<file path="config.mk">
export PLATFORM = ihp-sg13g2
export DESIGN_NAME = sim_uart_rx
export DESIGN_NICKNAME = d
export VERILOG_FILES = /design/src/rtl/sim_uart_pkg.sv /design/src/rtl/sim_uart_line_buf.sv /design/src/rtl/sim_uart_rx.sv
export SDC_FILE = /design/constraint.sdc
export NUM_CORES = 1
export LEC_CHECK = 0
export ABC_CLOCK_PERIOD_IN_PS = 2300
export BUFFER_PORTS_ARGS = -buffer_cell sg13g2_buf_2
export CORE_MARGIN = 22
export CORE_UTILIZATION = 45
export CTS_BUF_LIST = sg13g2_buf_8
export CTS_CLUSTER_DIAMETER = 80
export CTS_CLUSTER_SIZE = 8
export DETAILED_ROUTE_END_ITERATION = 6
export PLACE_DENSITY_LB_ADDON = 0.1
export SYNTH_ARGS = -nofsm -noshare
export SYNTH_HDL_FRONTEND = slang
export SYNTH_HIERARCHICAL = 1
export SYNTH_SLANG_ARGS = --single-unit
</file>
<file path="constraint.sdc">
create_clock -name clk -period 2.3 [get_ports clk]
set_input_delay 0.46 -clock clk [delete_from_list [all_inputs] [get_ports clk]]
set_output_delay 0.46 -clock clk [all_outputs]
set_load 0.005 [all_outputs]
</file>
<file path="src/rtl/sim_uart_pkg.sv">
// Shared types and helpers for the simulation UART receiver model.
// Contents: parity mode enum, receiver state enum, bit-period helper.
package sim_uart_pkg;

  typedef enum logic [1:0] {
    PARITY_NONE = 2'd0,
    PARITY_ODD  = 2'd1,
    PARITY_EVEN = 2'd2
  } parity_e;

  typedef enum logic [2:0] {
    IDLE,
    START,
    DATA,
    PARITY,
    STOP
  } rx_state_e;

  function automatic int unsigned clks_per_bit(input int unsigned freq,
                                               input int unsigned baud);
    return freq / baud;
  endfunction

endpackage

</file>
<file path="src/rtl/sim_uart_line_buf.sv">
// Line buffer for the simulation UART receiver.
// Collects error-free received words; a newline or a full buffer flushes it,
// and the count returns to 0 on the cycle after the flushing write.
// Optional macro: SIM_UART_RX_PRINT_EN -- prints each flushed line as ASCII
// (without the newline).
// Ports:
//   clk     in   system clock, rising edge
//   rst     in   synchronous active-high reset
//   wr_i    in   write strobe (one cycle per stored word)
//   data_i  in   word to store
//   count_o out  characters currently held
module sim_uart_line_buf
  import sim_uart_pkg::*;
#(
  parameter int unsigned DataBitsSize = 8,
  parameter int unsigned BufferSize   = 128,
  parameter int unsigned CountW       = $clog2(BufferSize + 1)
) (
  input  logic                    clk,
  input  logic                    rst,
  input  logic                    wr_i,
  input  logic [DataBitsSize-1:0] data_i,
  output logic [CountW-1:0]       count_o
);

  localparam logic [DataBitsSize-1:0] Newline = DataBitsSize'(8'h0A);

  logic [CountW-1:0] count_q, count_d;
  logic              flush_q, flush_d;

  always_comb begin
    count_d = count_q;
    flush_d = 1'b0;
    if (flush_q) begin
      count_d = '0;
    end else if (wr_i) begin
      count_d = count_q + CountW'(1);
      flush_d = (data_i == Newline) || (count_d == CountW'(BufferSize));
    end
  end

  always_ff @(posedge clk) begin
    if (rst) begin
      count_q <= '0;
      flush_q <= 1'b0;
    end else begin
      count_q <= count_d;
      flush_q <= flush_d;
    end
  end

  assign count_o = count_q;

`ifdef SIM_UART_RX_PRINT_EN
  // The character storage only feeds the console print, so it exists only
  // when printing is compiled in; the count logic above is identical.
  localparam int unsigned IdxW = (BufferSize > 1) ? $clog2(BufferSize) : 1;

  logic [DataBitsSize-1:0] mem_q [BufferSize];
  logic                    last_nl_q;

  always_ff @(posedge clk) begin
    if (rst) begin
      last_nl_q <= 1'b0;
    end else if (wr_i && !flush_q) begin
      mem_q[count_q[IdxW-1:0]] <= data_i;
      last_nl_q                <= (data_i == Newline);
    end
  end

  always_ff @(posedge clk) begin
    if (!rst && flush_q) begin
      automatic string       line = "";
      automatic int unsigned n    = last_nl_q ? int'(count_q) - 1 : int'(count_q);
      for (int unsigned i = 0; i < n; i++) begin
        line = $sformatf("%s%c", line, mem_q[i]);
      end
      $display("%s", line);
    end
  end
`endif

endmodule

</file>
<file path="src/rtl/sim_uart_rx.sv">
// Simulation-side UART receiver model listening on the SoC uart_tx line.
// Deserialises frames (LSB first), checks parity and stop bits, and feeds
// error-free words into a line buffer.
// Optional macro: SIM_UART_RX_PRINT_EN -- console print of flushed lines and
// a warning for every errored frame.
// Ports:
//   clk           in   system clock, rising edge
//   rst           in   synchronous active-high reset
//   rx_sig        in   serial line, idles high
//   rx_valid      out  one-cycle pulse on frame completion
//   rx_data       out  last received data word
//   parity_error  out  parity result of the last frame
//   frame_error   out  stop-bit result of the last frame
//   buf_count     out  characters held in the line buffer
module sim_uart_rx
  import sim_uart_pkg::*;
#(
  parameter int unsigned BaudRate     = 115200,
  parameter int unsigned ParityBit    = 0,
  parameter int unsigned DataBitsSize = 8,
  parameter int unsigned StopBitsSize = 1,
  parameter int unsigned BufferSize   = 128,
  parameter int unsigned ClockFreqHz  = 100000000
) (
  input  logic                               clk,
  input  logic                               rst,
  input  logic                               rx_sig,
  output logic                               rx_valid,
  output logic [DataBitsSize-1:0]            rx_data,
  output logic                               parity_error,
  output logic                               frame_error,
  output logic [$clog2(BufferSize+1)-1:0]    buf_count
);

  localparam int unsigned ClksPerBit = clks_per_bit(ClockFreqHz, BaudRate);
  localparam int unsigned HalfBit    = ClksPerBit / 2;
  localparam parity_e     Mode       = (ParityBit == 1) ? PARITY_ODD  :
                                       (ParityBit == 2) ? PARITY_EVEN : PARITY_NONE;

  // Synchroniser plus one history flop for falling-edge detection.
  logic sync1_q, sync2_q, prev_q;
  logic rx_s;

  rx_state_e               state_q, state_d;
  logic [31:0]             cnt_q, cnt_d;
  logic [3:0]              bit_q, bit_d;
  logic [DataBitsSize-1:0] shift_q, shift_d;
  logic                    par_err_q, par_err_d;
  logic                    fr_err_q, fr_err_d;
  logic                    rx_valid_q, rx_valid_d;
  logic [DataBitsSize-1:0] rx_data_q, rx_data_d;
  logic                    parity_error_q, parity_error_d;
  logic                    frame_error_q, frame_error_d;
  logic                    fe;

  assign rx_s = sync2_q;

  always_comb begin
    state_d        = state_q;
    cnt_d          = cnt_q;
    bit_d          = bit_q;
    shift_d        = shift_q;
    par_err_d      = par_err_q;
    fr_err_d       = fr_err_q;
    rx_valid_d     = 1'b0;
    rx_data_d      = rx_data_q;
    parity_error_d = parity_error_q;
    frame_error_d  = frame_error_q;
    fe             = fr_err_q | ~rx_s;

    unique case (state_q)
      IDLE: begin
        if (prev_q && !rx_s) begin
          cnt_d   = '0;
          state_d = START;
        end
      end
      START: begin
        if (cnt_q == HalfBit - 1) begin
          cnt_d   = '0;
          bit_d   = '0;
          state_d = rx_s ? IDLE : DATA;
        end else begin
          cnt_d = cnt_q + 32'd1;
        end
      end
      DATA: begin
        if (cnt_q == ClksPerBit - 1) begin
          cnt_d   = '0;
          shift_d = {rx_s, shift_q[DataBitsSize-1:1]};
          if (bit_q == 4'(DataBitsSize - 1)) begin
            bit_d     = '0;
            par_err_d = 1'b0;
            fr_err_d  = 1'b0;
            state_d   = (Mode != PARITY_NONE) ? PARITY : STOP;
          end else begin
            bit_d = bit_q + 4'd1;
          end
        end else begin
          cnt_d = cnt_q + 32'd1;
        end
      end
      PARITY: begin
        if (cnt_q == ClksPerBit - 1) begin
          cnt_d     = '0;
          par_err_d = (Mode == PARITY_ODD) ? ~((^shift_q) ^ rx_s) : ((^shift_q) ^ rx_s);
          state_d   = STOP;
        end else begin
          cnt_d = cnt_q + 32'd1;
        end
      end
      STOP: begin
        if (cnt_q == ClksPerBit - 1) begin
          cnt_d = '0;
          if (bit_q == 4'(StopBitsSize - 1)) begin
            // Completes mid-stop-bit so a back-to-back start edge is caught.
            rx_valid_d     = 1'b1;
            rx_data_d      = shift_q;
            parity_error_d = par_err_q;
            frame_error_d  = fe;
            bit_d          = '0;
            state_d        = IDLE;
          end else begin
            fr_err_d = fe;
            bit_d    = bit_q + 4'd1;
          end
        end else begin
          cnt_d = cnt_q + 32'd1;
        end
      end
      default: state_d = IDLE;
    endcase
  end

  always_ff @(posedge clk) begin
    if (rst) begin
      sync1_q        <= 1'b1;
      sync2_q        <= 1'b1;
      prev_q         <= 1'b1;
      state_q        <= IDLE;
      cnt_q          <= '0;
      bit_q          <= '0;
      shift_q        <= '0;
      par_err_q      <= 1'b0;
      fr_err_q       <= 1'b0;
      rx_valid_q     <= 1'b0;
      rx_data_q      <= '0;
      parity_error_q <= 1'b0;
      frame_error_q  <= 1'b0;
    end else begin
      sync1_q        <= rx_sig;
      sync2_q        <= sync1_q;
      prev_q         <= sync2_q;
      state_q        <= state_d;
      cnt_q          <= cnt_d;
      bit_q          <= bit_d;
      shift_q        <= shift_d;
      par_err_q      <= par_err_d;
      fr_err_q       <= fr_err_d;
      rx_valid_q     <= rx_valid_d;
      rx_data_q      <= rx_data_d;
      parity_error_q <= parity_error_d;
      frame_error_q  <= frame_error_d;
    end
  end

  assign rx_valid     = rx_valid_q;
  assign rx_data      = rx_data_q;
  assign parity_error = parity_error_q;
  assign frame_error  = frame_error_q;

  sim_uart_line_buf #(
    .DataBitsSize(DataBitsSize),
    .BufferSize  (BufferSize),
    .CountW      ($clog2(BufferSize + 1))
  ) u_line_buf (
    .clk    (clk),
    .rst    (rst),
    .wr_i   (rx_valid_q && !parity_error_q && !frame_error_q),
    .data_i (rx_data_q),
    .count_o(buf_count)
  );

`ifdef SIM_UART_RX_PRINT_EN
  always_ff @(posedge clk) begin
    if (!rst && rx_valid_q && (parity_error_q || frame_error_q)) begin
      $display("sim_uart_rx: warning: %s%s error, data 0x%0h",
               parity_error_q ? "parity " : "", frame_error_q ? "frame " : "", rx_data_q);
    end
  end
`endif

endmodule

</file>
==> run metrics, run 1 <==
number of buffers added on ports=21; Avg Cell Area, Syn=16.4 µm²; crit-path most repeated cell=nor4_2; Crit path max-delay family=simple AND/OR/NAND/NOR gates; clk buf depth=2; Final Cell Area=between 8000 and 9000 µm²; CTS Buf Count=17; Seq cells post-synth=72; Clock Skew=0.00242 ns; Core ar.=14900 µm²; RSZ-0062 raised after global routing=false; Psw=about 0.0004 W; via density per instance=5.51; Initial Util=between 40 and 50%; Slew @ Worst Pin=0.442 ns; width of the die=167 µm; first-pass GRT wire length=18.5 mm; register area share after synthesis=51.6%; P_int=0.00226 W; Leakage=449 nW; drt wl/cell=between 20 and 25 µm; share of cells above drive strength 1=8.35%; # resized after CTS=0; failing checks=fanout limit; row cnt=32; clock transition at the registers of the reported paths=approximately 0.03 ns; fin crit share=between 70% and 80%; post-synth top area share=51.6%; number of max-fanout violations in the final report=1; total wire length=10.9 mm; main area contributors after synthesis=dfrbpq_1, nand2_1, nor2_1, a21oi_1, xnor2_1; placed cell count=514; max-slew violations=0; P&R area growth vs syn=17.1%; Main synth FF type=dfrbpq_1; Total Die Area=between 20000 and 30000 µm²; CP arrival=1.80 ns; worst reg2reg setup slack=0.60 ns; NumNets Final=536; FF-to-FF Start=cnt_q[11]$_SDFFE_PP0P_; GP Congestion=0.502; CTS HTree Levels=4; largest net degree at the start of global routing=17; Max Cap Violations=0; worst hold-check path type=flop to flop; number of global-route vias before repair=3130; Metal3 WL=4.94 mm; Comb power frac=roughly 2.7%; part of the power in registers=63.9%; CP Max Fanout=8; CTS tree=done; clk sinks=72; most frequent cells in the layout=dfrbpq_1, tiehi, nor2_1, nand2_1, a21oi_1; Detailed Routing Iterations Pass 1=4; well tap count=0; max frequency=approximately 600 MHz; crit path kind=flop to flop; worst vdd ir=6.69 mV; Chip Height=167 µm; worst reg2reg endpoint=rx_data[7]$_SDFFE_PP0P_; total grt overflow=0; power share of the clock group=33.3%; routed length on Metal4=around 73 µm; crit path launch=cnt_q[11]$_SDFFE_PP0P_; outcome=finished with violations; Critical Path Sink=rx_data[7]$_SDFFE_PP0P_; Layout Cells excl Fill=539; Switching Fraction=15.0%; Critical Path RT=2.40 ns; DP HPWL=8.32 mm; Final Hold Fails=0; ANT nets after route=0; critical path's slowest cell=nor4_2; Post-Syn Area=6840 µm²; DRC errors left=0; critical path launch point type=flop; root buffer cell=buf_8; number of cells on the worst reg-to-reg path=7; synth unique cells=32; WP buf/inv=1; Setup crit end kind=flop; setup TNS=0 ns; fillers=883; worst-skew pair later-pin latency=~0.22 ns; Final Critical Period=1.70 ns; Initial DRC Count=just over 100; CTS hold repair buffers=0; Slew HR=82.4%; GRT Util Overall=5.61%; CP Depth=7; synth warn=4; cell count after synthesis=around 420; Setup Buffers After CTS=0; diodes inserted=0; critical-path cell list=nor4_2 > nand4_1 > nor4_2 > nand3_1 > buf_1 > nand2_1 > a21oi_1; Ports=22; Yosys top cell by area=dfrbpq_1; Metal2 wire length=5.88 mm; final setup vio count=0; Max stage delay on crit path=0.37 ns; DR vias=2970; placed cell areas=7570 µm²; Power Dens Cells=332 nW/µm²; initial antenna violation count=0
==> per-layer routing <==
metal	global-route usage [%]	share of wire (%)	vias up
Metal4	0	0.67	2
Metal1	-	-	1652
Metal3	9.05	45	23
Metal2	13.9	54	1293
Metal5	0	0.037	-
==> cell families (layout without fill, tap and decap cells) <==
kind of cell,Yosys count,in the layout,synth area share [%]
XOR/XNOR,39,39,8.27
AO/OA/AOI/OAI,57,57,7.90
flip-flops,72,72,51.6
multiplexers,5,5,1.33
AND/OR/NAND/NOR,216,216,28.1
buffers and inverters,27,78,2.60
other,2,72,0.212
==> worst reg2reg max path, stage delays in order, from the launching register on <==
cell	delay, ns
dfrbpq_1	0.21
nor4_2	0.17
nand4_1	0.24
nor4_2	0.37
nand3_1	0.26
buf_1	0.20
nand2_1	0.07
a21oi_1	0.06
==> area by class of cell <==
| class | count | area (µm²) | share of cell area (%) |
|---|---|---|---|
| Clock inverter | 8 | 43.5 | 0.543 |
| Sequential cell | 72 | 3530 | 44.0 |
| Inverter | 15 | 81.6 | 1.02 |
| Multi-Input combinational cell | 317 | 3120 | 39.0 |
| Clock buffer | 17 | 401 | 5.00 |
| Timing Repair Buffer | 38 | 316 | 3.94 |
| Tie cell | 72 | 523 | 6.52 |
==> synthesized netlist by cell type (7+ instances only) <==
master,number
xor2_1,19
nand3_1,23
a21oi_1,35
nor2_1,55
dfrbpq_1,72
nand4_1,17
o21ai_1,15
nand2_1,55
nor3_1,12
xnor2_1,20
nor4_1,9
nor2b_1,7
buf_1,10
inv_1,15
==> per-stage QoR <==
step | worst slack (ns) | hold slack [ns] | total power, W | util [%]
3_5_place_dp | 0.607 | 0.291 | 0.00179 | 50.9
2_1_floorplan | 0.955 | 0.266 | 0.00177 | -
3_3_place_gp | 0.644 | 0.284 | 0.00179 | 50.9
4_1_cts | 0.600 | 0.299 | 0.00269 | 53.9
6_report | 0.603 | 0.297 | 0.00266 | 53.9
5_1_grt | 0.458 | 0.314 | 0.00275 | 53.9
==> state kept, by name (all words and copies together), names as in the netlist, 3 cells and up <==
register	count
bit_q	4
cnt_q	32
shift_q	8
rx_data	8
u_line_buf/count_o	8
state_q	3
==> worst min-delay path by stage <==
stage / startpoint / end / depth (start not counted)
6_report: par_err_q$_SDFFE_PP0P_ / par_err_q$_SDFFE_PP0P_ / 2
5_1_grt: sync1_q$_SDFF_PP1_ / rx_s$_SDFF_PP1_ / 1
4_1_cts: par_err_q$_SDFFE_PP0P_ / par_err_q$_SDFFE_PP0P_ / 2
3_5_place_dp: par_err_q$_SDFFE_PP0P_ / par_err_q$_SDFFE_PP0P_ / 2
3_3_place_gp: fr_err_q$_SDFFE_PP0P_ / fr_err_q$_SDFFE_PP0P_ / 2
2_1_floorplan: sync1_q$_SDFF_PP1_ / rx_s$_SDFF_PP1_ / 1
==> power by group through the flow <==
stage	clock, W	combinational [W]	sequential [W]
after global placement	0	0.0000721	0.00172
after floorplan	0	0.0000549	0.00172
after global routing	0.000966	0.0000830	0.00170
final	0.000887	0.0000728	0.00170
after CTS	0.000917	0.0000716	0.00170
after detailed placement	0	0.0000713	0.00172
(Power assumes the default switching activity.)
==> run 2, diff against run 1 <==
--- a/config.mk
+++ b/config.mk
@@ -5,7 +5,8 @@
 export SDC_FILE = /design/constraint.sdc
 export NUM_CORES = 1
 export LEC_CHECK = 0
-export ABC_CLOCK_PERIOD_IN_PS = 2300
+export ABC_AREA = 1
+export ABC_CLOCK_PERIOD_IN_PS = 1600
 export BUFFER_PORTS_ARGS = -buffer_cell sg13g2_buf_2
 export CORE_MARGIN = 22
 export CORE_UTILIZATION = 45
==> constraint.sdc (replaced) <==
create_clock -name clk -period 1.6 [get_ports clk]
set_input_delay 0.32 -clock clk [delete_from_list [all_inputs] [get_ports clk]]
set_output_delay 0.32 -clock clk [all_outputs]
set_load 0.005 [all_outputs]
==> run metrics, run 2 <==
ANT nets after route=0 (unchanged); total wire length=10.8 mm (-0.90%); CP Max Fanout=4 (-4); synth warn=4 (unchanged); CTS hold repair buffers=0 (unchanged); commonest non-fill, non-tap cell in the layout=inv_1; CTS HTree Levels=4 (unchanged); Detailed Routing Iterations Pass 1=4 (unchanged); Final Hold Fails=0 (unchanged); initial antenna violation count=0 (unchanged); Clock Skew=0.00613 ns (+0.00371 ns); Power Dens Cells=562 nW/µm² (+69%); CP Depth=14 (+7); count leader, synth=dfrbpq_1; Initial DRC Count=145 (+42%); number of cells on the worst reg-to-reg path=14 (+7); Crit path max-delay family=simple AND/OR/NAND/NOR gates; Max Cap Violations=0 (unchanged); number of global-route vias before repair=3181 (+1.6%); NumNets Final=600 (+12%); worst-skew pair later-pin latency=0.23 ns (about the same); hold depth=2 (unchanged); Metal2 wire length=6.18 mm (+5.0%); WP buf/inv=1 (unchanged); Slew HR=87.8% (+5.5 points); DRC errors left=0 (unchanged); Post-Syn Area=6540 µm² (-4.3%); Total Die Area=27100 µm² (-3.2%); Largest Register=cnt_q; share of cells above drive strength 1=13.8% (+5.4 points); Final WS setup=-0.170 ns (-0.773 ns); register area share after synthesis=53.9% (+2.3 points); via density per instance=5.10 (-7.5%); cell count after synthesis=436 (+4.3%); max reg flops=32 (unchanged); Critical Path RT=1.70 ns (-0.70 ns); RSZ-0062 raised after global routing=true; post-synth top area share=53.9% (+2.3 points); max frequency=565 MHz (-4.1%); CTS Buf Count=17 (unchanged); critical-path cell list=o21ai_1 > nand2_2 > nor2_2 > nand4_1 > nor3_2 > nand4_1 > nor3_2 > nand4_1 > nor3_2 > nand3_1 > buf_2 > nor2_2 > nor2_1 > nor2_1; Ports=22 (unchanged); diodes inserted=0 (unchanged); CTS tree=done; Slew @ Worst Pin=0.305 ns (-0.137 ns); synth unique cells=27 (-16%); FF-to-FF Start=state_q[1]$_SDFFE_PP0P_; Core ar.=14100 µm² (-5.0%); fin crit share=111% (+37 points); Metal3 WL=4.52 mm (-8.6%); Hold EP=sync1_q$_SDFF_PP1_; row cnt=31 (-3.1%); well tap count=0 (unchanged); Max stage delay on crit path=0.18 ns (-0.19 ns); DP HPWL=8.35 mm (+0.42%); width of the die=165 µm (-1.6%); Final Critical Period=1.77 ns (+0.0734 ns); number of buffers added on ports=21 (unchanged); outcome=finished with violations; worst reg2reg setup slack=-0.17 ns (-0.77 ns); CP arrival=1.87 ns (+0.07 ns); max-slew violations=0 (unchanged); hold_sp=rx_sig; clock transition at the registers of the reported paths=0.03 ns (about the same); commonest cells in the netlist=dfrbpq_1, inv_1, nor2_1; Leakage=401 nW (-11%); worst vdd ir=13.3 mV (+98%); Chip Height=165 µm (-1.6%); critical path launch point type=flop; total grt overflow=0 (unchanged); GRT Util Overall=5.89% (+0.28 points); largest net degree at the start of global routing=17 (unchanged); DR vias=3074 (+3.5%); drt wl/cell=17.9 µm (-11%); Yosys top cell by area=dfrbpq_1; worst hold-check path type=primary input to flop; Setup crit end kind=flop; crit path kind=flop to flop; root buffer cell=buf_8; pre-CTS setup slack=-0.215 ns (-0.821 ns); number of max-fanout violations in the final report=1 (unchanged); routed length on Metal4=109 µm (+49%); final setup vio count=6 (+6); Main synth FF type=dfrbpq_1; failing checks=fanout limit, setup timing; main area contributors after synthesis=dfrbpq_1, nor2_1, nor3_1, inv_1, o21ai_1; GP Congestion=0.454 (-9.6%); Avg Cell Area, Syn=15.0 µm² (-8.3%); Power Total=0.00460 W (+73%); clk sinks=72 (unchanged); clk buf depth=2 (unchanged); P&R area growth vs syn=25.1%; Seq cells post-synth=72 (unchanged); first-pass GRT wire length=18.2 mm (-1.7%); most frequent cells in the layout=inv_1, tiehi, dfrbpq_1; Initial Util=46.4% (+0.32 points); worst reg2reg endpoint=cnt_q[28]$_SDFFE_PP0P_; critical path's slowest cell=dfrbpq_2
==> run 2: what timing repair did <==
| item | CTS | global route |
|---|---|---|
| endpoints found under the hold margin | 0 | 0 |
| pin swaps | 0 | 7 |
| endpoints found under the setup margin | 7 | 27 |
| setup buffers | 12 | 7 |
| cloned | 0 | 0 |
| gates resized for setup | 6 | 19 |
==> run 2: worst register-to-register path: stages (launching register included) <==
cell and delay [ns]:
dfrbpq_2 0.18, o21ai_1 0.15, nand2_2 0.11, nor2_2 0.07, nand4_1 0.14, nor3_2 0.11, nand4_1 0.16, nor3_2 0.11
nand4_1 0.15, nor3_2 0.10, nand3_1 0.11, buf_2 0.12, nor2_2 0.05, nor2_1 0.03, nor2_1 0.05
==> run 2: cell families after synthesis <==
logic type	Yosys count	synth area share, %
xor gates and xnor gates	9	2.00
buffers and inverters	75	6.54
other	2	0.222
AOI/OAI and AO/OA	73	10.3
DFF	72	53.9
and+or+nand+nor	205	27.1
==> run 2: through the flow <==
stage	area, µm²	hold WS [ns]	util (%)	TNS [ns]	std cells
4_1_cts	8140	0.251	57.6	-1.02	607
6_report	8180	0.260	58.0	-0.747	603
3_3_place_gp	7580	0.264	53.7	-0.650	570
5_1_grt	8180	0.248	58.0	-2.21	603
2_1_floorplan	7060	0.253	-	-1.71	506
3_5_place_dp	7580	0.266	53.7	-0.926	570
==> run 2: routing by layer <==
| metal | global-route usage (%) | part of all wire (%) | vias up |
|---|---|---|---|
| Metal1 | - | - | 1745 |
| Metal2 | 15.8 | 57 | 1301 |
| Metal3 | 8.65 | 42 | 28 |
| Metal4 | 0 | 1.0 | 0 |
| Metal5 | 0 | 0 | - |
==> run 2: power by group <==
group	switching, W	internal (W)
logic	0.000492	0.000251
registers	0.0000293	0.00254
clock network	0.000498	0.000787
total	0.00102	0.00358
==> run 2: cell type report <==
cell class                      instances  area, µm²
Tie cell                               72        523
Fill cell                             797       5930
Timing Repair Buffer                   79        639
Sequential cell                        72       3540
Inverter                               68        379
Multi-Input combinational cell        287       2660
Clock inverter                          8       43.5
Clock buffer                           17        401
==> run 2: worst max path at each step <==
| stage | from | endpoint | slack [ns] |
|---|---|---|---|
| after floorplan | state_q[1]$_SDFFE_PP0P_ | cnt_q[28]$_SDFFE_PP0P_ | -0.37 |
| after global placement | cnt_q[6]$_SDFFE_PP0P_ | cnt_q[26]$_SDFFE_PP0P_ | -0.14 |
| after detailed placement | cnt_q[7]$_SDFFE_PP0P_ | cnt_q[29]$_SDFFE_PP0P_ | -0.21 |
| after CTS | state_q[1]$_SDFFE_PP0P_ | cnt_q[28]$_SDFFE_PP0P_ | -0.16 |
| after global routing | cnt_q[3]$_SDFFE_PP0P_ | cnt_q[28]$_SDFFE_PP0P_ | -0.33 |
| final | state_q[1]$_SDFFE_PP0P_ | cnt_q[28]$_SDFFE_PP0P_ | -0.17 |
==> run 3, diff against run 2 <==
--- a/config.mk
+++ b/config.mk
@@ -5,7 +5,6 @@
 export SDC_FILE = /design/constraint.sdc
 export NUM_CORES = 1
 export LEC_CHECK = 0
-export ABC_AREA = 1
 export ABC_CLOCK_PERIOD_IN_PS = 1600
 export BUFFER_PORTS_ARGS = -buffer_cell sg13g2_buf_2
 export CORE_MARGIN = 22
@@ -15,6 +14,7 @@
 export CTS_CLUSTER_SIZE = 8
 export DETAILED_ROUTE_END_ITERATION = 6
 export PLACE_DENSITY_LB_ADDON = 0.1
+export SETUP_SLACK_MARGIN = 0.3
 export SYNTH_ARGS = -nofsm -noshare
 export SYNTH_HDL_FRONTEND = slang
 export SYNTH_HIERARCHICAL = 1
==> run metrics, run 3 (synthesis gave the netlist of run 1 again) <==
hold_sp=rx_sig; worst reg2reg endpoint=bit_q[2]$_SDFFE_PP0P_; Critical Path RT=1.70 ns (about the same); P&R area growth vs syn=29.2%; failing checks=fanout limit; CP Max Fanout=5 (+1); critical path launch point type=flop; initial antenna violation count=0 (unchanged); part of the power in registers=63.8% (+7.9 points); crit path kind=flop to flop; GRT Util Overall=5.92% (+0.031 points); Initial Util=46.0% (-0.32 points); number of global-route vias before repair=3314 (+4.2%); Crit path max-delay family=simple AND/OR/NAND/NOR gates; total wire length=12.1 mm (+12%); fin crit share=87.9% (-23 points); Max stage delay on crit path=0.20 ns (+0.02 ns); DRC errors left=0 (unchanged); row cnt=32 (+3.2%); outcome=finished with violations; final setup vio count=0 (-6); critical path's slowest cell=or3_2; number of buffers added on ports=21 (unchanged); clock transition at the registers of the reported paths=0.03 ns (about the same); root buffer cell=buf_8; most frequent cells in the layout=tiehi, buf_1, nor2_1; CP arrival=1.50 ns (-0.37 ns); P_int=0.00327 W (-8.8%); NumNets Final=598 (-0.33%); Final Hold Fails=0 (unchanged); CTS hold repair buffers=0 (unchanged); clk sinks=72 (unchanged); Initial DRC Count=171 (+18%); DP HPWL=8.49 mm (+1.6%); RSZ-0062 raised after global routing=true; WP buf/inv=2 (+1); GP Congestion=0.510 (+12%); Comb power frac=3.2% (-13 points); diodes inserted=0 (unchanged); Power Dens Cells=435 nW/µm² (-23%); via density per instance=5.53 (+8.6%); Largest Register=cnt_q; ANT nets after route=0 (unchanged); Leakage=418 nW (+4.1%); Total Die Area=28000 µm² (+3.3%); Metal3 WL=5.34 mm (+18%); worst vdd ir=20.0 mV (+51%); max-slew violations=0 (unchanged); Slew HR=86.5% (-1.4 points); critical-path cell list=nor4_2 > nand4_1 > buf_4 > or3_2 > buf_1 > a21oi_2 > mux2_1 > a21oi_1; commonest non-fill, non-tap cell in the layout=tiehi; CTS tree=done; well tap count=0 (unchanged); routed length on Metal4=393 µm (+260%); drt wl/cell=20.1 µm (+12%); Metal2 wire length=6.36 mm (+3.0%); width of the die=167 µm (+1.6%); CTS HTree Levels=4 (unchanged); share of cells above drive strength 1=22.1% (+8.4 points); Hold EP=sync1_q$_SDFF_PP1_; DR vias=3326 (+8.2%); worst-skew pair later-pin latency=0.22 ns (about the same); Slew @ Worst Pin=0.339 ns (+0.0348 ns); CTS Buf Count=17 (unchanged); hold depth=2 (unchanged); Detailed Routing Iterations Pass 1=4 (unchanged); setup TNS=0 ns (+0.747 ns); Switching Fraction=15.0% (-7.2 points); FF-to-FF Start=cnt_q[12]$_SDFFE_PP0P_; Max Cap Violations=0 (unchanged); worst hold-check path type=primary input to flop; max frequency=711 MHz (+26%); Final Critical Period=1.41 ns (-0.364 ns); first-pass GRT wire length=19.5 mm (+7.0%); Clock Skew=0.00323 ns (-0.00290 ns); Core ar.=14900 µm² (+5.3%); Psw=0.000576 W (-44%); Chip Height=167 µm (+1.6%); power share of the clock group=33.0% (+5.1 points); number of max-fanout violations in the final report=1 (unchanged); post-layout util=59.5% (+1.5 points); total grt overflow=0 (unchanged); largest net degree at the start of global routing=17 (unchanged); number of cells on the worst reg-to-reg path=8 (-6); max reg flops=32 (unchanged); worst reg2reg setup slack=0.19 ns (+0.36 ns); Setup crit end kind=flop; clk buf depth=2 (unchanged); Ports=22 (unchanged)
==> run 3: stage by stage <==
step / setup WS [ns] / hold WS, ns / cells / power [W] / instance area (µm²)
floorplan: 0.305 / 0.266 / 488 / 0.00255 / 7350
global placement: 0.0769 / 0.274 / 525 / 0.00258 / 7650
detailed placement: 0.0317 / 0.272 / 525 / 0.00258 / 7650
CTS: 0.253 / 0.244 / 581 / 0.00387 / 8520
global route: 0.118 / 0.235 / 601 / 0.00397 / 8840
finish: 0.194 / 0.260 / 601 / 0.00384 / 8840
==> run 3: timing repair <==
item	4_1_cts	5_1_grt
cloned	0	0
resized for setup	44	42
pin swaps	26	36
setup endpoints to repair	55	56
setup buffers	31	20
==> run 3: worst max path at each step <==
stage	cells past startpoint	end	startpoint
5_1_grt	8	rx_data[6]$_SDFFE_PP0P_	cnt_q[12]$_SDFFE_PP0P_
2_1_floorplan	6	cnt_q[22]$_SDFFE_PP0P_	cnt_q[7]$_SDFFE_PP0P_
6_report	8	bit_q[2]$_SDFFE_PP0P_	cnt_q[12]$_SDFFE_PP0P_
3_5_place_dp	7	shift_q[5]$_SDFFE_PP0P_	cnt_q[27]$_SDFFE_PP0P_
3_3_place_gp	6	bit_q[2]$_SDFFE_PP0P_	cnt_q[11]$_SDFFE_PP0P_
4_1_cts	8	rx_data[5]$_SDFFE_PP0P_	cnt_q[27]$_SDFFE_PP0P_
==> run 3: power by group through the flow <==
| stage | Sequential [W] | Clock (W) | Combinational (W) |
|---|---|---|---|
| floorplan | 0.00247 | 0 | 0.0000789 |
| detailed placement | 0.00247 | 0 | 0.000107 |
| CTS | 0.00245 | 0.00131 | 0.000112 |
| finish | 0.00245 | 0.00127 | 0.000123 |
| global placement | 0.00247 | 0 | 0.000106 |
| global route | 0.00245 | 0.00138 | 0.000138 |
==> run 3: per-layer routing <==
layer | part of all wire (%) | vias to the layer above | track usage [%]
Metal2 | 53 | 1465 | 14.6
Metal1 | - | 1784 | -
Metal5 | 0 | - | 0
Metal3 | 44 | 77 | 9.63
Metal4 | 3.2 | 0 | 0
==> run 3: area by class of cell <==
class                           instances  area, µm²
Fill cell                             799       6020
Sequential cell                        72       3570
Clock buffer                           17        401
Timing Repair Buffer                  100        847
Multi-Input combinational cell        317       3370
Tie cell                               72        523
Clock inverter                          8       43.5
Inverter                               15       81.6
